Note: the PDK is modified. The flow below ran on ASAP7 with modified .lib files, in which the cells' delays, pin capacitances and power were randomly rescaled. The results are therefore not those of the original ASAP7. The other PDK files (.lef, .gds, wire RC) are unchanged.

`config.mk`:
```
export PLATFORM = asap7
export DESIGN_NAME = kernel_loader
export DESIGN_NICKNAME = d
export VERILOG_FILES = /design/src/rtl/kernel_pkg.sv /design/src/rtl/kernel_loader.sv
export SDC_FILE = /design/constraint.sdc
export NUM_CORES = 1
export LEC_CHECK = 0
export BC_NLDM_LIB_FILES = /design/modified/asap7sc7p5t_AO_RVT_FF_nldm_211120.lib /design/modified/asap7sc7p5t_INVBUF_RVT_FF_nldm_220122.lib /design/modified/asap7sc7p5t_OA_RVT_FF_nldm_211120.lib /design/modified/asap7sc7p5t_SIMPLE_RVT_FF_nldm_211120.lib /design/modified/asap7sc7p5t_SEQ_RVT_FF_nldm_220123.lib
export BUFFER_PORTS_ARGS = -buffer_cell BUFx2_ASAP7_75t_R
export CORE_MARGIN = 2
export CORE_UTILIZATION = 30
export CORNER = BC
export CTS_CLUSTER_DIAMETER = 20
export DETAILED_ROUTE_END_ITERATION = 12
export HOLD_SLACK_MARGIN = 15.0
export PLACE_DENSITY_LB_ADDON = 0.2
export SETUP_SLACK_MARGIN = 50.0
export SKIP_CTS_REPAIR_TIMING = 1
export SLEW_MARGIN = 20
export SYNTH_ARGS = -nofsm -noshare
export SYNTH_HDL_FRONTEND = slang
export SYNTH_SLANG_ARGS = --single-unit
```
`constraint.sdc`:
```
# times in ps, capacitances in fF
create_clock -name i_clk -period 1160 [get_ports i_clk]
set_input_delay 0 -clock i_clk [delete_from_list [all_inputs] [get_ports i_clk]]
set_output_delay 0 -clock i_clk [all_outputs]
set_load 10 [all_outputs]
```
`src/rtl/kernel_pkg.sv`:
```
`default_nettype none
// ============================================================================
// Module      : kernel_pkg
// Description : Shared types, constants and helpers for the 3x3 convolution
//               kernel loader and its consumers.
// Revision    : 1.0 - initial release
// ============================================================================
package kernel_pkg;

    typedef enum logic [1:0] {
        IDLE    = 2'd0,
        LOAD    = 2'd1,
        PENDING = 2'd2
    } kernel_loader_state_t;

    localparam int KERNEL_DIM = 3;

    // Pass-through kernel: only the centre tap (element 4) is 1.
    localparam int KERNEL_IDENTITY [KERNEL_DIM*KERNEL_DIM] = '{0, 0, 0, 0, 1, 0, 0, 0, 0};

    // Width that holds the exact sum of num_elements signed coefficients.
    function automatic int kernel_sum_width(input int data_width, input int num_elements);
        return data_width + $clog2(num_elements);
    endfunction

endpackage
`default_nettype wire

```
`src/rtl/kernel_loader.sv`:
```
`default_nettype none
// ============================================================================
// Module      : kernel_loader
// Description : Runtime-programmable 3x3 convolution-kernel register file.
//               Coefficients arrive over a valid/ready handshake into a shadow
//               bank; the full set is committed atomically to the active
//               outputs on the next frame-boundary strobe.
// Ports       : i_clk, i_rst          - clock, synchronous active-high reset
//               i_start, i_abort      - begin/restart or discard a load
//               i_coef_valid, i_coef  - coefficient stream (first -> elem N-1)
//               o_coef_ready          - high in LOAD
//               i_frame_start         - frame-boundary commit strobe
//               o_kernel, o_kernel_sum- active kernel and its exact sum
//               o_kernel_update       - one-cycle commit pulse
//               o_pending, o_busy     - status decoded from state
// Revision    : 1.0 - initial release
// ============================================================================
module kernel_loader
    import kernel_pkg::*;
#(
    parameter int KERNEL_NUM_ELEMENTS = 9,
    parameter int DATA_KERNEL_WIDTH   = 8,
    parameter int SUM_WIDTH           = kernel_sum_width(DATA_KERNEL_WIDTH, KERNEL_NUM_ELEMENTS)
) (
    input  logic                                i_clk,
    input  logic                                i_rst,
    input  logic                                i_start,
    input  logic                                i_abort,
    input  logic                                i_coef_valid,
    input  logic signed [DATA_KERNEL_WIDTH-1:0] i_coef,
    output logic                                o_coef_ready,
    input  logic                                i_frame_start,
    output logic signed [DATA_KERNEL_WIDTH-1:0] o_kernel [KERNEL_NUM_ELEMENTS-1:0],
    output logic signed [SUM_WIDTH-1:0]         o_kernel_sum,
    output logic                                o_kernel_update,
    output logic                                o_pending,
    output logic                                o_busy
);

    localparam int IDX_W = $clog2(KERNEL_NUM_ELEMENTS);

    kernel_loader_state_t r_state, w_state_next;

    logic signed [DATA_KERNEL_WIDTH-1:0] r_shadow [KERNEL_NUM_ELEMENTS-1:0];
    logic signed [DATA_KERNEL_WIDTH-1:0] r_kernel [KERNEL_NUM_ELEMENTS-1:0];
    logic signed [SUM_WIDTH-1:0]         r_shadow_sum;
    logic signed [SUM_WIDTH-1:0]         r_sum;
    logic        [IDX_W-1:0]             r_idx;
    logic                                r_update;

    logic                                w_clear;
    logic                                w_accept;
    logic                                w_commit;
    logic                                w_last;
    logic        [IDX_W-1:0]             w_widx;
    logic signed [SUM_WIDTH-1:0]         w_coef_ext;

    assign w_last     = (r_idx == IDX_W'(KERNEL_NUM_ELEMENTS - 1));
    // Stream order is row-major from the top-left, which is the highest index.
    assign w_widx     = IDX_W'(KERNEL_NUM_ELEMENTS - 1) - r_idx;
    assign w_coef_ext = {{(SUM_WIDTH-DATA_KERNEL_WIDTH){i_coef[DATA_KERNEL_WIDTH-1]}}, i_coef};

    // ------------------------------------------------------------------
    // State register
    // ------------------------------------------------------------------
    always_ff @(posedge i_clk) begin
        if (i_rst) begin
            r_state <= IDLE;
        end else begin
            r_state <= w_state_next;
        end
    end

    // ------------------------------------------------------------------
    // Next state and datapath strobes. Abort outranks start, which
    // outranks the handshake and the frame strobe. Abort in IDLE is a no-op,
    // so a simultaneous start still launches a load from IDLE.
    // ------------------------------------------------------------------
    always_comb begin
        w_state_next = r_state;
        w_clear      = 1'b0;
        w_accept     = 1'b0;
        w_commit     = 1'b0;
        if (i_abort && (r_state != IDLE)) begin
            w_state_next = IDLE;
        end else if (i_start) begin
            w_state_next = LOAD;
            w_clear      = 1'b1;
        end else begin
            case (r_state)
                IDLE: begin
                end
                LOAD: begin
                    if (i_coef_valid) begin
                        w_accept = 1'b1;
                        if (w_last) begin
                            w_state_next = PENDING;
                        end
                    end
                end
                PENDING: begin
                    if (i_frame_start) begin
                        w_commit     = 1'b1;
                        w_state_next = IDLE;
                    end
                end
                default: begin
                    w_state_next = IDLE;
                end
            endcase
        end
    end

    // Shadow bank needs no reset: unwritten entries can never be committed.
    always_ff @(posedge i_clk) begin
        if (w_accept) begin
            r_shadow[w_widx] <= i_coef;
        end
    end

    always_ff @(posedge i_clk) begin
        if (i_rst) begin
            for (int i = 0; i < KERNEL_NUM_ELEMENTS; i++) begin
                r_kernel[i] <= (KERNEL_IDENTITY[i] != 0) ? DATA_KERNEL_WIDTH'(1) : '0;
            end
            r_sum        <= SUM_WIDTH'(1);
            r_update     <= 1'b0;
            r_idx        <= '0;
            r_shadow_sum <= '0;
        end else begin
            r_update <= w_commit;
            if (w_clear) begin
                r_idx        <= '0;
                r_shadow_sum <= '0;
            end else if (w_accept) begin
                r_idx        <= r_idx + IDX_W'(1);
                r_shadow_sum <= r_shadow_sum + w_coef_ext;
            end
            if (w_commit) begin
                r_kernel <= r_shadow;
                r_sum    <= r_shadow_sum;
            end
        end
    end

    assign o_kernel        = r_kernel;
    assign o_kernel_sum    = r_sum;
    assign o_kernel_update = r_update;
    assign o_coef_ready    = (r_state == LOAD);
    assign o_pending       = (r_state == PENDING);
    assign o_busy          = (r_state != IDLE);

endmodule
`default_nettype wire
```
`asap7_excerpts/config.mk`:
```
# Excerpt of asap7/config.mk
# The design's config.mk overrides what is set with ?=.
export DONT_USE_CELLS          = *x1p*_ASAP7* *xp*_ASAP7*
export DONT_USE_CELLS          += SDF* ICG*
export IO_PLACER_H             ?= M4
export IO_PLACER_V             ?= M5
export PLACE_DENSITY ?= 0.60
export MIN_ROUTING_LAYER       ?= M2
export MIN_CLK_ROUTING_LAYER   ?= M4
export MAX_ROUTING_LAYER       ?= M7
```
`asap7_excerpts/tech.lef`:
```
# Excerpt of asap7/lef/asap7_tech_1x_201209.lef
LAYER M2
  TYPE ROUTING ;
  DIRECTION HORIZONTAL ;
  WIDTH 0.018 ;
  PITCH 0.045 0.036 ;
END M2
LAYER M3
  TYPE ROUTING ;
  DIRECTION VERTICAL ;
  PITCH 0.036 ;
  WIDTH 0.018 ;
END M3
LAYER M4
  TYPE ROUTING ;
  DIRECTION HORIZONTAL ;
  PITCH 0.048 ;
  WIDTH 0.024 ;
END M4
LAYER M5
  TYPE ROUTING ;
  DIRECTION VERTICAL ;
  PITCH 0.048 ;
  WIDTH 0.024 ;
END M5
LAYER M6
  TYPE ROUTING ;
  DIRECTION HORIZONTAL ;
  PITCH 0.064 ;
  WIDTH 0.032 ;
END M6
LAYER M7
  TYPE ROUTING ;
  DIRECTION VERTICAL ;
  PITCH 0.064 ;
  WIDTH 0.032 ;
  TYPE ROUTING ;
  DIRECTION VERTICAL ;
END M7
# Excerpt of asap7/lef/asap7sc7p5t_28_R_1x_220121a.lef
SITE asap7sc7p5t
  CLASS CORE ;
  SIZE 0.054 BY 0.270 ;
END asap7sc7p5t
```
`asap7_excerpts/setRC.tcl`:
```
# Excerpt of asap7/setRC.tcl
# kohm/um and fF/um, for estimates until the routed wires are extracted.
set_layer_rc -layer M2 -resistance 4.62311E-02 -capacitance 1.84542E-01
set_layer_rc -layer M3 -resistance 3.63251E-02 -capacitance 1.53955E-01
set_layer_rc -layer M4 -resistance 2.03083E-02 -capacitance 1.89434E-01
set_layer_rc -layer M5 -resistance 1.93005E-02 -capacitance 1.71593E-01
set_layer_rc -layer M6 -resistance 1.18619E-02 -capacitance 1.76146E-01
set_layer_rc -layer M7 -resistance 1.25311E-02 -capacitance 1.47030E-01
set_wire_rc -signal -resistance 3.23151E-02 -capacitance 1.73323E-01
set_wire_rc -clock -resistance 5.13971E-02 -capacitance 1.44549E-01
```
`asap7_excerpts/modified/cells.lib`:
```
/* Modified .lib (not the original ASAP7 values) */
/* Excerpt of the modified library that the flow read. It holds, for a selection of cell families,
   the type with the most instances after synthesis of run 1. Some cells of the worst setup path
   after synthesis of run 1 are included. Some of that path's arcs have their delay table, with only
   the index points near the path's slews and loads. Of an arc's conditions, only those that set its
   delay on the path are kept. Further tables are examples, with their first few index points only.
   Units and nominal conditions, the same in each file, are given once. Everything else is left out.
   */
/* /design/modified/asap7sc7p5t_AO_RVT_FF_nldm_211120.lib (modified) */
library (asap7sc7p5t_AO_RVT_FF_nldm_211120) {
  delay_model : table_lookup;
  capacitive_load_unit (1,ff);
  leakage_power_unit : "1pW";
  time_unit : "1ps";
  voltage_unit : "1V";
  nom_voltage : 0.77;
  lu_table_template (delay_template_7x7_x1) {
    variable_1 : input_net_transition;
    variable_2 : total_output_net_capacitance;
  }
  cell (AO21x1_ASAP7_75t_R) {
    area : 0.08748;
    leakage_power () {
      value : 55.7703;
    }
    pin (Y) {
      direction : output;
      function : "(A1 * A2) + (B)";
      max_capacitance : 46.08;
    }
    pin (A1) {
      direction : input;
      capacitance : 0.558007;
    }
    pin (A2) {
      direction : input;
      capacitance : 0.570756;
    }
    pin (B) {
      direction : input;
      capacitance : 0.571017;
    }
  }
  cell (AO22x1_ASAP7_75t_R) {
    area : 0.13122;
    pin (Y) {
      direction : output;
      function : "(A1 * A2) + (B1 * B2)";
      max_capacitance : 46.08;
      timing () {
        related_pin : "B1";
        timing_sense : positive_unate;
        timing_type : combinational;
        when : "(!A1 * A2 * B2)";
        cell_fall (delay_template_7x7_x1) {
          index_1 ("10, 20");
          index_2 ("0.72, 1.44");
          values ( \
            "33.5877, 37.7009", \
            "39.0856, 43.1586" \
          );
        }
      }
    }
    pin (A1) {
      direction : input;
      capacitance : 0.373609;
    }
    pin (A2) {
      direction : input;
      capacitance : 0.405984;
    }
    pin (B1) {
      direction : input;
      capacitance : 0.395537;
    }
    pin (B2) {
      direction : input;
      capacitance : 0.419516;
    }
  }
}
/* /design/modified/asap7sc7p5t_INVBUF_RVT_FF_nldm_220122.lib (modified) */
library (asap7sc7p5t_INVBUF_RVT_FF_nldm_211120) {
  lu_table_template (delay_template_7x7_x1) {
    variable_1 : input_net_transition;
    variable_2 : total_output_net_capacitance;
  }
  cell (BUFx2_ASAP7_75t_R) {
    area : 0.0729;
    leakage_power () {
      value : 79.1505;
    }
    pin (Y) {
      direction : output;
      function : "A";
      max_capacitance : 92.16;
      timing () {
        related_pin : "A";
        timing_sense : positive_unate;
        timing_type : combinational;
        cell_rise (delay_template_7x7_x1) {
          index_1 ("5, 10");
          index_2 ("1.44, 2.88");
          values ( \
            "22.7144, 26.8081", \
            "25.4438, 29.527" \
          );
        }
      }
    }
    pin (A) {
      direction : input;
      capacitance : 0.54819;
    }
  }
  cell (INVx1_ASAP7_75t_R) {
    area : 0.04374;
    leakage_power () {
      value : 18.5912;
    }
    pin (Y) {
      direction : output;
      function : "!A";
      max_capacitance : 46.08;
      timing () {
        related_pin : "A";
        timing_sense : negative_unate;
        timing_type : combinational;
        cell_fall (delay_template_7x7_x1) {
          index_1 ("20, 40, 80, 160");
          index_2 ("0.72, 1.44, 2.88");
          values ( \
            "14.4363, 19.7108, 27.8563", \
            "18.141, 25.2524, 36.2669", \
            "22.5158, 32.0585, 46.6007", \
            "27.245, 39.9735, 59.486" \
          );
        }
      }
    }
    pin (A) {
      direction : input;
      capacitance : 0.615344;
    }
  }
}
/* /design/modified/asap7sc7p5t_OA_RVT_FF_nldm_211120.lib (modified) */
library (asap7sc7p5t_OA_RVT_FF_nldm_211120) {
  lu_table_template (delay_template_7x7_x1) {
    variable_1 : input_net_transition;
    variable_2 : total_output_net_capacitance;
  }
  power_lut_template (power_template_7x7_x1) {
    variable_1 : input_transition_time;
    variable_2 : total_output_net_capacitance;
  }
  cell (OA211x2_ASAP7_75t_R) {
    area : 0.11664;
    leakage_power () {
      value : 57.1324;
    }
    pin (Y) {
      direction : output;
      function : "(A1 * B * C) + (A2 * B * C)";
      max_capacitance : 92.16;
      internal_power () {
        related_pin : "C";
        when : "(!A1 * A2 * B)";
        rise_power (power_template_7x7_x1) {
          index_1 ("5, 10, 20");
          index_2 ("1.44, 2.88");
          values ( \
            "0.324107, 0.33258", \
            "0.321102, 0.329288", \
            "0.317371, 0.324287" \
          );
        }
      }
    }
    pin (A1) {
      direction : input;
      capacitance : 0.400463;
    }
    pin (A2) {
      direction : input;
      capacitance : 0.42211;
    }
    pin (B) {
      direction : input;
      capacitance : 0.323393;
    }
    pin (C) {
      direction : input;
      capacitance : 0.330973;
    }
  }
  cell (OA21x2_ASAP7_75t_R) {
    area : 0.10206;
    pin (Y) {
      direction : output;
      function : "(A1 * B) + (A2 * B)";
      max_capacitance : 92.16;
      timing () {
        related_pin : "B";
        timing_sense : positive_unate;
        timing_type : combinational;
        when : "(A1 * A2)";
        cell_fall (delay_template_7x7_x1) {
          index_1 ("20, 40, 80");
          index_2 ("1.44, 2.88");
          values ( \
            "34.0415, 38.1904", \
            "43.0747, 47.404", \
            "55.6449, 60.3157" \
          );
        }
      }
    }
    pin (A1) {
      direction : input;
      capacitance : 0.457584;
    }
    pin (A2) {
      direction : input;
      capacitance : 0.479883;
    }
    pin (B) {
      direction : input;
      capacitance : 0.470878;
    }
  }
}
/* /design/modified/asap7sc7p5t_SIMPLE_RVT_FF_nldm_211120.lib (modified) */
library (asap7sc7p5t_SIMPLE_RVT_FF_nldm_250407) {
  lu_table_template (delay_template_7x7) {
    variable_1 : input_net_transition;
    variable_2 : total_output_net_capacitance;
  }
  power_lut_template (power_template_7x7) {
    variable_1 : input_transition_time;
    variable_2 : total_output_net_capacitance;
  }
  cell (AND2x2_ASAP7_75t_R) {
    area : 0.08748;
    pin (Y) {
      direction : output;
      function : "(A * B)";
      max_capacitance : 92.16;
      timing () {
        related_pin : "A";
        timing_sense : positive_unate;
        timing_type : combinational;
        cell_fall (delay_template_7x7) {
          index_1 ("20, 40");
          index_2 ("1.44, 2.88, 5.76");
          values ( \
            "26.7512, 29.7987, 34.988", \
            "33.8602, 37.0421, 42.3444" \
          );
        }
      }
    }
    pin (A) {
      direction : input;
      capacitance : 0.531595;
    }
    pin (B) {
      direction : input;
      capacitance : 0.54239;
    }
  }
  cell (AND3x1_ASAP7_75t_R) {
    area : 0.08748;
    cell_leakage_power : 65.1271;
    leakage_power () {
      value : 65.1271;
    }
    pin (Y) {
      direction : output;
      function : "(A * B * C)";
      max_capacitance : 46.08;
    }
    pin (A) {
      direction : input;
      capacitance : 0.614123;
    }
    pin (B) {
      direction : input;
      capacitance : 0.5757;
    }
    pin (C) {
      direction : input;
      capacitance : 0.606692;
    }
  }
  cell (MAJx2_ASAP7_75t_R) {
    area : 0.13122;
    cell_leakage_power : 119.145;
    leakage_power () {
      value : 119.145;
    }
    pin (Y) {
      direction : output;
      function : "(A * B) + (A * C) + (B * C)";
      max_capacitance : 92.16;
      timing () {
        related_pin : "C";
        timing_sense : positive_unate;
        timing_type : combinational;
        when : "(!A * B)";
        cell_fall (delay_template_7x7) {
          index_1 ("5, 10, 20, 40, 80");
          index_2 ("1.44, 2.88");
          values ( \
            "25.1275, 28.4107", \
            "26.8742, 30.1544", \
            "30.0249, 33.2981", \
            "35.1075, 38.4679", \
            "42.4291, 45.9783" \
          );
        }
      }
    }
    pin (A) {
      direction : input;
      capacitance : 0.435659;
    }
    pin (B) {
      direction : input;
      capacitance : 0.825462;
    }
    pin (C) {
      direction : input;
      capacitance : 0.71086;
    }
  }
  cell (NAND2x1_ASAP7_75t_R) {
    area : 0.08748;
    cell_leakage_power : 51.116;
    leakage_power () {
      value : 51.116;
    }
    pin (Y) {
      direction : output;
      function : "(!A) + (!B)";
      max_capacitance : 46.08;
      timing () {
        related_pin : "A";
        timing_sense : negative_unate;
        timing_type : combinational;
        cell_rise (delay_template_7x7) {
          index_1 ("5, 10, 20");
          index_2 ("0.72, 1.44");
          values ( \
            "7.91004, 9.95234", \
            "9.58186, 11.6364", \
            "12.5402, 14.9847" \
          );
        }
      }
      internal_power () {
        related_pin : "B";
        rise_power (power_template_7x7) {
          index_1 ("5, 10, 20");
          index_2 ("0.72, 1.44");
          values ( \
            "0.292661, 0.319973", \
            "0.266924, 0.29062", \
            "0.257825, 0.272001" \
          );
        }
      }
    }
    pin (A) {
      direction : input;
      capacitance : 0.981872;
    }
    pin (B) {
      direction : input;
      capacitance : 0.9833;
    }
  }
  cell (NOR2x1_ASAP7_75t_R) {
    area : 0.08748;
    cell_leakage_power : 33.4872;
    leakage_power () {
      value : 33.4872;
    }
    pin (Y) {
      direction : output;
      function : "(!A * !B)";
      max_capacitance : 46.08;
      timing () {
        related_pin : "A";
        timing_sense : negative_unate;
        timing_type : combinational;
        cell_rise (delay_template_7x7) {
          index_1 ("5, 10, 20");
          index_2 ("0.72, 1.44");
          values ( \
            "10.0221, 12.8124", \
            "11.8222, 14.7016", \
            "14.1415, 17.5745" \
          );
        }
      }
    }
    pin (A) {
      direction : input;
      capacitance : 1.11123;
    }
    pin (B) {
      direction : input;
      capacitance : 1.12627;
    }
  }
  cell (OR3x1_ASAP7_75t_R) {
    area : 0.08748;
    cell_leakage_power : 46.5963;
    leakage_power () {
      value : 46.5963;
    }
    pin (Y) {
      direction : output;
      function : "(A) + (B) + (C)";
      max_capacitance : 46.08;
    }
    pin (A) {
      direction : input;
      capacitance : 0.601399;
    }
    pin (B) {
      direction : input;
      capacitance : 0.564132;
    }
    pin (C) {
      direction : input;
      capacitance : 0.594567;
    }
  }
  cell (OR4x1_ASAP7_75t_R) {
    area : 0.10206;
    pin (Y) {
      direction : output;
      function : "(A) + (B) + (C) + (D)";
      max_capacitance : 46.08;
      timing () {
        related_pin : "B";
        timing_sense : positive_unate;
        timing_type : combinational;
        cell_fall (delay_template_7x7) {
          index_1 ("10, 20, 40");
          index_2 ("0.72, 1.44");
          values ( \
            "29.8698, 33.3492", \
            "32.4597, 35.9303", \
            "37.1181, 40.7238" \
          );
        }
      }
    }
    pin (A) {
      direction : input;
      capacitance : 0.604376;
    }
    pin (B) {
      direction : input;
      capacitance : 0.564553;
    }
    pin (C) {
      direction : input;
      capacitance : 0.563347;
    }
    pin (D) {
      direction : input;
      capacitance : 0.580008;
    }
  }
  cell (XNOR2x2_ASAP7_75t_R) {
    area : 0.16038;
    cell_leakage_power : 86.4444;
    leakage_power () {
      value : 86.4444;
    }
    pin (Y) {
      direction : output;
      function : "(A * B) + (!A * !B)";
      max_capacitance : 92.16;
      timing () {
        related_pin : "A";
        timing_sense : non_unate;
        timing_type : combinational;
        cell_rise (delay_template_7x7) {
          index_1 ("5, 10, 20");
          index_2 ("1.44, 2.88");
          values ( \
            "26.5412, 29.4435", \
            "28.0201, 30.9293", \
            "30.6085, 33.514" \
          );
        }
      }
    }
    pin (A) {
      direction : input;
      capacitance : 0.76839;
    }
    pin (B) {
      direction : input;
      capacitance : 0.720181;
    }
  }
}
/* /design/modified/asap7sc7p5t_SEQ_RVT_FF_nldm_220123.lib (modified) */
library (asap7sc7p5t_SEQ_RVT_FF_nldm_220123) {
  lu_table_template (delay_template_7x7) {
    variable_1 : input_net_transition;
    variable_2 : total_output_net_capacitance;
  }
  power_lut_template (passive_power_template_7x1) {
    variable_1 : input_transition_time;
  }
  cell (DFFHQNx1_ASAP7_75t_R) {
    area : 0.2916;
    leakage_power () {
      value : 94.9397;
    }
    pin (QN) {
      direction : output;
      function : "IQN";
      max_capacitance : 46.08;
      timing () {
        related_pin : "CLK";
        timing_sense : non_unate;
        timing_type : rising_edge;
        cell_rise (delay_template_7x7) {
          index_1 ("5, 10");
          index_2 ("1.44, 2.88, 5.76");
          values ( \
            "63.0465, 72.3059, 87.8042", \
            "65.6528, 74.9227, 90.4558" \
          );
        }
      }
    }
    pin (CLK) {
      direction : input;
      capacitance : 0.360187;
      internal_power () {
        when : "(!D * !QN)";
        fall_power (passive_power_template_7x1) {
          index_1 ("5, 10");
          values ( \
            "0.82483, 0.818172" \
          );
        }
      }
    }
    pin (D) {
      direction : input;
      capacitance : 0.428731;
    }
    ff (IQN,IQNN) {
      clocked_on : "CLK";
      next_state : "!D";
    }
  }
}
```
(results with the modified .lib)
## Word level (Yosys, flattened, before mapping)

Index checks and enable logic that the tools add are counted.

| cells by class | value |
|---|---|
| add/sub/neg operators | 3 |
| magnitude comparators | 2 |
| equal/unequal tests | 10 |
| muxes and demuxes | 18 |
| bitwise operators | 1 |
| reductions and logical operators | 9 |

Operator list:

| kind | count |
|---|---|
| 72-bit bitwise mux | 1 |
| 8-bit demux with 4-bit select | 1 |
| 12-bit by 8-bit adder with 12-bit output | 1 |
| 1-bit 2-to-1 mux | 11 |
| 8-bit 2-to-1 mux | 1 |
| 4-bit AND reduction | 2 |
| 2-bit 2-to-1 mux | 3 |
| 2-bit != test (second input constant) | 3 |
| 3-bit != test (second input constant) | 2 |
| 2-bit one-hot mux with 3 select lines | 1 |
| 4-bit by 5-bit < comparator with 1-bit output (second input constant) | 1 |
| 4-bit by 1-bit adder with 4-bit output (second input constant) | 1 |
| 4-bit equality test (second input constant) | 1 |
| 4-bit by 1-bit greater-or-equal comparator with 1-bit output (second input constant) | 1 |
| 2-bit OR reduction | 2 |
| 4-bit subtractor (first input constant) | 1 |
| 3-bit by 2-bit != test with 1-bit output (second input constant) | 1 |
| 3-bit OR reduction | 1 |
| 2-bit by 1-bit equality test with 1-bit output (second input constant) | 1 |
| 2-bit equality test (second input constant) | 1 |
| 1-bit logical AND | 2 |
| 2-bit zero test | 1 |
| 2-bit by 1-bit != test with 1-bit output (second input constant) | 1 |
| 2-bit nonzero test | 1 |
| 1-bit inverter | 1 |

| word-level totals | value |
|---|---|
| flip-flop bits (word level) | 175 |
| output and inout bits | 88 |

## Longest topological paths before layout

Gate-level depths: netlist of run 1.

| logic depth | value |
|---|---|
| word-level depth | 6 |
| mapped depth | 10 |
| gate-level depth less buffers | 10 |

## Worst setup path before layout of run 1

OpenSTA, ideal clock, no wires.

| path | value |
|---|---|
| path kind | register -> register |
| from | register r_shadow_sum[0] |
| to | register r_shadow_sum[10] |
| arrival time | 372.3 ps |
| setup slack | 769.0 ps |
| cell stages (with the launch flop) | 11 |
| path buffers | 0 |
| period minus slack after synthesis | 391.0 ps |
| cell sequence | DFFHQNx1 -> INVx1 -> AND2x2 -> FAx1 -> INVx1 -> MAJx2 -> MAJx2 -> AO22x1 -> OA211x2 -> OA21x2 -> OR4x1 |

| on the way | value |
|---|---|
| cells in the longest elaborated chain, start to end | 1 |

Ends and longest elaborated chain:

| item | line | RTL |
|---|---|---|
| start, declared | kernel_loader.sv:46 | `logic signed [SUM_WIDTH-1:0] r_shadow_sum;` |
| start signal, assigned | kernel_loader.sv:137 | `r_shadow_sum <= r_shadow_sum + w_coef_ext;` |
| 12-bit by 8-bit adder with 12-bit output | kernel_loader.sv:137 |  |

Every way passes these cells.
A chain may end at the register's enable or synchronous reset.

## Worst setup path after layout of run 1

| path | value |
|---|---|
| from | register r_state[1] |
| to | register r_kernel (netlist bit o_kernel[30]) |

| on the way | value |
|---|---|
| cells in the longest elaborated chain, start to end | 4 |
| elaborated cells on any way between the ends | 6 |

Ends and longest elaborated chain:

| item | line | RTL |
|---|---|---|
| start, declared | kernel_loader.sv:42 | `kernel_loader_state_t r_state, w_state_next;` |
| start signal, assigned | kernel_loader.sv:70 | `r_state <= w_state_next;` |
| 2-bit equality test | kernel_loader.sv:90 | `case (r_state)` |
| 1-bit 2-to-1 mux | kernel_loader.sv:90 |  |
| 1-bit 2-to-1 mux | kernel_loader.sv:86 | `end else if (i_start) begin` |
| 1-bit 2-to-1 mux * | kernel_loader.sv:84 | `if (i_abort && (r_state != IDLE)) begin` |
| end signal, assigned by index | kernel_loader.sv:124 | `r_kernel[i] <= (KERNEL_IDENTITY[i] != 0) ? DATA_KERNEL_WIDTH'(1) : '0;` |
| end signal, assigned | kernel_loader.sv:140 | `r_kernel <= r_shadow;` |
| end, declared | kernel_loader.sv:45 | `logic signed [DATA_KERNEL_WIDTH-1:0] r_kernel [KERNEL_NUM_ELEMENTS-1:0];` |

Mark *: on every way between the ends. The rest lies on a longest branch, timed or not.

## The excerpt's cells in the synthesized netlist of run 1

Cells by type:

| library cell | count | total area (µm²) |
|---|---|---|
| DFFHQNx1 | 175 | 51.030 |
| BUFx2 | 117 | 8.529 |
| INVx1 | 109 | 4.768 |
| NAND2x1 | 108 | 9.448 |
| OA211x2 | 86 | 10.031 |
| NOR2x1 | 60 | 5.249 |
| AO21x1 | 55 | 4.811 |
| OA21x2 | 22 | 2.245 |
| AND3x1 | 14 | 1.225 |
| AND2x2 | 13 | 1.137 |
| XNOR2x2 | 12 | 1.925 |
| OR3x1 | 11 | 0.962 |
| AO22x1 | 4 | 0.525 |
| MAJx2 | 3 | 0.394 |
| OR4x1 | 3 | 0.306 |
| types not in the excerpt (28) | 92 | 11.402 |
| all cells | 884 | 113.986 |

## Worst setup path after synthesis of run 1, arc by arc

OpenSTA, ideal clock, no wires.

| start of the path | value |
|---|---|
| path kind | register -> register |
| clock arrival at the launching flip-flop | 0.0 ps |

Arcs:

| library cell | arc | transitions | input slew (ps) | load (fF) | cell delay (ps) | output arrival (ps) |
|---|---|---|---|---|---|---|
| DFFHQNx1 | CLK -> QN | rise -> rise | 0.0 | 2.26 | 65.7 | 65.7 |
| INVx1 | A -> Y | rise -> fall | 37.8 | 1.09 | 21.3 | 87.0 |
| AND2x2 | A -> Y | fall -> fall | 26.5 | 1.09 | 28.3 | 115.3 |
| FAx1 | CI -> CON | fall -> rise | 9.4 | 1.38 | 23.7 | 138.9 |
| INVx1 | A -> Y | rise -> fall | 45.8 | 0.71 | 18.7 | 157.6 |
| MAJx2 | C -> Y | fall -> fall | 24.3 | 0.71 | 29.5 | 187.1 |
| MAJx2 | C -> Y | fall -> fall | 9.6 | 1.59 | 27.1 | 214.1 |
| AO22x1 | B1 -> Y | fall -> fall | 12.4 | 0.98 | 36.3 | 250.5 |
| OA211x2 | C -> Y | fall -> fall | 16.4 | 1.34 | 60.5 | 311.0 |
| OA21x2 | B -> Y | fall -> fall | 21.8 | 0.56 | 32.3 | 343.4 |
| OR4x1 | B -> Y | fall -> fall | 11.8 | 0.43 | 28.9 | 372.3 |

| at the end point | value |
|---|---|
| arrival time | 372.3 ps |
| required time | 1,141.3 ps |
| setup slack | 769.0 ps |

(results with the modified .lib)
==> results of run 1 <==
-- power by group through the flow --
stage               registers (W)  logic (W)  clock network (W)
floorplan                0.000277  0.0000188                  0
global placement         0.000277  0.0000217                  0
detailed placement       0.000277  0.0000217                  0
CTS                      0.000267  0.0000218           0.000208
global route             0.000267  0.0000275           0.000216
finish                   0.000266  0.0000259           0.000204
-- final cells by class --
type | count | area, µm² | share of cell area (%)
inverters | 114 | 5.103 | 4.113
repair buffers | 163 | 11.91 | 9.602
flip-flops and latches | 175 | 51.03 | 41.13
well taps | 142 | 4.141 | 3.338
clock inverters | 11 | 1.210 | 0.9754
clock buffers | 21 | 4.753 | 3.831
multi-input cells | 450 | 45.91 | 37.01
-- routing by layer --
metal / track usage [%] / vias to the layer above
M6: 0 / 0
M3: 9.528 / 204
M2: 11.41 / 3712
M1: - / 2852
M7: 0 / -
M4: 2.305 / 69
M5: 1.595 / 0
-- sequential cells by signal, indices dropped and copies added (netlist names) --
register	flops
r_shadow_sum	12
r_shadow	72
o_kernel_sum	12
r_state	2
r_idx	4
o_kernel	72
o_kernel_update	1
-- cell usage in the layout, fill, tap and decap left out, types with 4 or more instances in the layout --
| cell type | n |
|---|---|
| BUFx2 | 162 |
| OR3x1 | 11 |
| DFFHQNx1 | 175 |
| BUFx10 | 16 |
| AND2x2 | 13 |
| AOI21x1 | 8 |
| AO21x1 | 55 |
| INVx2 | 4 |
| OR5x1 | 5 |
| AO22x1 | 4 |
| INVx1 | 108 |
| AO21x2 | 10 |
| NOR2x1 | 60 |
| OAI21x1 | 6 |
| OA21x2 | 22 |
| AND3x1 | 14 |
| INVx3 | 6 |
| AND4x1 | 8 |
| NAND2x1 | 108 |
| XNOR2x2 | 12 |
| OA211x2 | 86 |
-- per-stage QoR --
step | cells | hold slack (ps)
2_1_floorplan | 884 | -4.291
3_3_place_gp | 984 | 23.78
3_5_place_dp | 984 | 23.25
4_1_cts | 1016 | -105.1
5_1_grt | 1076 | 15.56
6_report | 1076 | 17.34
-- critical path: cells and delay by family, from the launching register on --
kind	cells	cell delay, ps
buffers and inverters	2	170
AO/OA/AOI/OAI	1	107
flip-flops	1	86
AND/OR/NAND/NOR	2	80
-- worst max path at each step --
stage                                   to  slack (ps)  cells past startpoint
after detailed placement      o_kernel[30]         660                      5
after floorplan           r_shadow_sum[10]         769                     10
after CTS                     o_kernel[30]         658                      5
after global placement        o_kernel[30]         658                      5
final                         o_kernel[30]         638                      5
after global routing          o_kernel[26]         619                      5
-- cell families after synthesis --
group	after synthesis	share of synthesized area (%)
adders and majority gates	4	0.5244
buffers and inverters	259	15.04
DFF	175	44.77
AOI/OAI and AO/OA	196	18.47
xor gates and xnor gates	13	1.829
and+or+nand+nor	237	19.37
==> results by group, run 1 <==
Cells and area
  • Post-route cell area: 124.1 µm²
  • Final core occ: 33.29%
  • Area growth syn-to-layout: 8.839%
  • Fillers: 1,801
  • Nets: 936
  • Fraction of layout cells with a size suffix above 1: 38.87%
  • Antenna diodes: 0

Pwr
  • Leakage: 57.52 nW
  • NetSw: 0.00009465 W
  • Internal: 0.0004019 W
  • Seq pwr share: 53.7%
  • PnR Total Power: 0.0004966 W
  • Clock Power Share: 41.1%
  • Pwr per Cell Area: 4003 mW/mm²
  • Combinational power share: 5.2%
  • Maximum vdd drop: 1.251 mV
  • Sw Share: 19.06%

Setup path
  • Element type at the critical path end: flip-flop
  • Critical path arrival: 632 ps
  • R2r startpoint: r_state[1]
  • Crit start category: flip-flop
  • Reg2Reg Setup Slack: 638 ps
  • Cell Chain, Critical Path: INVx2, AND2x4, AND3x4, BUFx3, OA211x2
  • Critical Path Start: r_state[1]
  • WP data required: 1269 ps
  • CP peak stage delay: 146 ps
  • Crit Reg-Reg Endpoint: o_kernel[30]
  • Setup CP Type: flip-flop to flip-flop
  • Reg2reg path depth: 5
  • Worst-path fanout max: 81
  • Slowest cell on the critical path: BUFx3

Routing
  • Via-to-Cell Ratio: 6.354
  • WL M3: 1098 µm
  • Drt pass-1 iters: 3
  • DRT iter0 DRCs: 106
  • WL M2: 1052 µm
  • Via count: 6,837
  • DR WL/cell: 2.213 µm
  • Final ANT Viol Nets: 0
  • M4 WL: 163 µm
  • Highest metal used: M5
  • Drt drc: 0
  • Detailed Route WL: 2381 µm

Timing
  • Final Critical Period: 522.5 ps
  • Fmax: 1914 MHz
  • Final setup margin: 637.5 ps
  • Hold Violations, Final: 0
  • Worst-margin pin slew: 237.1 ps
  • Final period utilization: 45.04%
  • Max-slew violations: 0
  • RSZ-0062 raised after global routing: no
  • Final setup fails: 0
  • Final Skew: 6.444 ps
  • Fin Setup TNS: 0 ps
  • Slew HR: 25.89%

Place
  • DP Wirelength: 1563 µm
  • PortBufs: 101
  • GPL Wtd Cong: 0.5161
  • Place WS: 659.8 ps
  • Placed standard-cell area: 113.7 µm²

Clocking
  • CTS Root Cell: BUFx4
  • Clk pin slew, worst setup/hold paths: 24 ps
  • TritonCTS clock tree: built
  • Clock sink count: 175
  • Worst-Skew Late Latency: 116 ps
  • Max clock buf depth: 2
  • H-Tree Depth: 4
  • Num CTS Buffers: 17

Global routing
  • Gr usage total: 5.071%
  • GR Overflow Total: 0
  • Vias in the first global route: 5,954
  • Largest net degree at the start of global routing: 82
  • Global-route wire length before repair: 3501 µm

Yosys
  • Yosys warning count: 1
  • Synth Cell Area: 114.0 µm²
  • Yosys top cell area share: 44.77%
  • Main synth FF type: DFFHQNx1
  • Synth Register Bits: 175
  • Syn nets: 899
  • Most common library cells after synthesis: DFFHQNx1 (175), BUFx2 (117), INVx1 (109)
  • Unique masters post-synth: 43
  • Synth Instances: 884
  • Top cells by area, synth: DFFHQNx1 (45%), OA211x2 (8.8%), NAND2x1 (8.3%)
  • Share of the yosys chip area belonging to registers: 44.77%
  • Largest area contributor in the netlist: DFFHQNx1
  • Syn Area/Cell: 0.1289 µm²
  • Post-synth ARST share: 0%
  • Most frequent cell after synthesis: DFFHQNx1

Floorplanning
  • Die width: 23.49 µm
  • IO Pins: 102
  • Initial cell density of the core: 30.59%
  • Die Ht: 23.49 µm
  • Core Area: 372.7 µm²
  • Row Count: 71
  • Die area: 551.9 µm²

Run
  • Max_cap viols: 0

Worst hold path
  • Worst-case hold path end point: r_shadow[8]
  • Hold Startpoint: i_coef[0]
  • Hold path cells: 5
  • Worst hold path class: primary input to flip-flop

Status
  • Status: finished clean
No activity file was read; power rests on OpenSTA's default activity.
==> run 2: changes to the inputs <==
- clock period: 1160 -> 480 ps (I/O delays scaled with it)
(results with the modified .lib)
==> run 2 against run 1 <==
Highest routed layer unchanged. Via count rose by 1.2%. Die area did not move. Cell count barely moved. Core utilization fell by 0.094 points. Critical path type unchanged. Largest cell class unchanged. Combinational power rose by 140%. Hold slack got worse by 0.99 ps. Setup slack got worse by 550 ps. Count of clock-buffer cells in the layout rose by 4.
==> results by group, run 2 (synthesis results as in run 1) <==
Status
  • Status: finished clean

Setup path
  • WP data required: 586 ps
  • Critical Path Start: r_state[0]
  • CP peak stage delay: 87 ps
  • R2r startpoint: r_state[0]
  • Slowest cell on the critical path: DFFHQNx1
  • Critical path arrival: 501 ps
  • Crit path buf inv count: 3
  • Element type at the critical path end: flip-flop
  • Crit start category: flip-flop
  • Setup CP Type: flip-flop to flip-flop
  • Cell Chain, Critical Path: INVx2, AND2x4, AND3x1, BUFx3, AND4x1, AND3x2, OAI21x1, AOI21x1, BUFx2
  • Worst-path fanout max: 11
  • Family with the most delay on the worst path: simple AND/OR/NAND/NOR gates

Cells and area
  • Antenna diodes: 0
  • Most frequent cells in the layout: DFFHQNx1 (175), BUFx2 (161), INVx1 (108), NAND2x1 (108), OA211x2 (86)
  • Area growth syn-to-layout: 8.532%
  • Post-route cell area: 123.7 µm²
  • Most common cell after layout, fill and taps aside: DFFHQNx1
  • Nets: 940
  • Fraction of layout cells with a size suffix above 1: 38.93%
  • Non-Filler Instances: 1,077

Floorplanning
  • IO Pins: 102
  • Die area: 551.9 µm²
  • Initial cell density of the core: 30.59%
  • Row Count: 71
  • Die width: 23.49 µm
  • Die Ht: 23.49 µm
  • Core Area: 372.7 µm²

Place
  • DP Wirelength: 1559 µm
  • Place WS: 71.86 ps
  • PortBufs: 101
  • Placed standard-cell area: 114.4 µm²
  • Placed cells: 990
  • GPL Wtd Cong: 0.5237

Timing
  • Fin Setup TNS: 0 ps
  • Max-slew violations: 0
  • Hold Violations, Final: 0
  • Final Critical Period: 395.1 ps
  • Slew HR: 23.10%
  • Final setup fails: 0
  • Worst-margin pin slew: 246.1 ps
  • Fmax: 2531 MHz
  • Final Skew: 7.334 ps
  • Final setup margin: 84.90 ps
  • Final period utilization: 82.31%
  • RSZ-0062 raised after global routing: no

Pwr
  • Pwr per Cell Area: 9306 mW/mm²
  • Leakage: 57.70 nW
  • Maximum vdd drop: 2.857 mV

Clocking
  • Num CTS Buffers: 17
  • Clock sink count: 175
  • H-Tree Depth: 4
  • CTS Root Cell: BUFx4
  • Worst-Skew Late Latency: 115 ps
  • Max clock buf depth: 2
  • Clk pin slew, worst setup/hold paths: 22 ps
  • TritonCTS clock tree: built

Global routing
  • Gr usage total: 5.117%
  • Global-route wire length before repair: 3526 µm
  • Largest net degree at the start of global routing: 85
  • Vias in the first global route: 6,116
  • GR Overflow Total: 0

Routing
  • Detailed Route WL: 2370 µm
  • Drt pass-1 iters: 3
  • Drt drc: 0
  • DR WL/cell: 2.201 µm
  • DRT iter0 DRCs: 109
  • Via count: 6,920
  • Via-to-Cell Ratio: 6.425
  • Final ANT Viol Nets: 0

Run
  • Max_cap viols: 0

Worst hold path
  • Hold Startpoint: i_abort
  • Worst hold path class: primary input to flip-flop
run 2: worst paths after layout:
check	to	slack [ps]	cells after the start
worst max-delay path	r_shadow_sum[9]	85	9
worst min-delay path	r_idx[0]	16	5
worst max register to register	r_shadow_sum[9]	85	9
worst min register to register	o_kernel[32]	76	2
run 2: area by class of cell:
| type | instances | area (µm²) |
|---|---|---|
| well taps | 142 | 4.141 |
| inverters | 114 | 5.103 |
| clock buffers | 25 | 4.768 |
| clock inverters | 4 | 0.3499 |
| flip-flops and latches | 175 | 51.03 |
| fillers | 1793 | 249.0 |
| repair buffers | 167 | 12.41 |
| multi-input cells | 450 | 45.91 |
run 2: through the flow:
step                power (W)  hold WS [ps]  utilization [%]
detailed placement  0.0007230         23.91            30.69
CTS                  0.001153        -109.4            32.06
floorplan           0.0007144        -4.291                -
global route         0.001184         15.79            33.20
finish               0.001151         16.35            33.20
global placement    0.0007230         24.57            30.69
run 2: worst reg2reg max path: cells and delay by family (launching register included):
| kind | cells | stage delay [ps] |
|---|---|---|
| compound gates | 2 | 39 |
| buf+inv | 3 | 109 |
| flops | 1 | 87 |
| simple gates | 4 | 151 |
run 2: layer usage:
| layer | wire (µm) | track usage [%] |
|---|---|---|
| M2 | 1073 | 11.85 |
| M3 | 1102 | 9.666 |
| M4 | 136 | 1.930 |
| M5 | 58 | 1.559 |
| M6 | 0 | 0 |
| M7 | 0 | 0 |
run 2: report_power, final:
group / leakage, nW / internal (W) / total [W] / switching [W]
combinational: 37.0 / 0.0000348 / 0.0000627 / 0.0000279
sequential: 16.5 / 0.000635 / 0.000644 / 0.00000936
clock: 4.23 / 0.000277 / 0.000444 / 0.000168
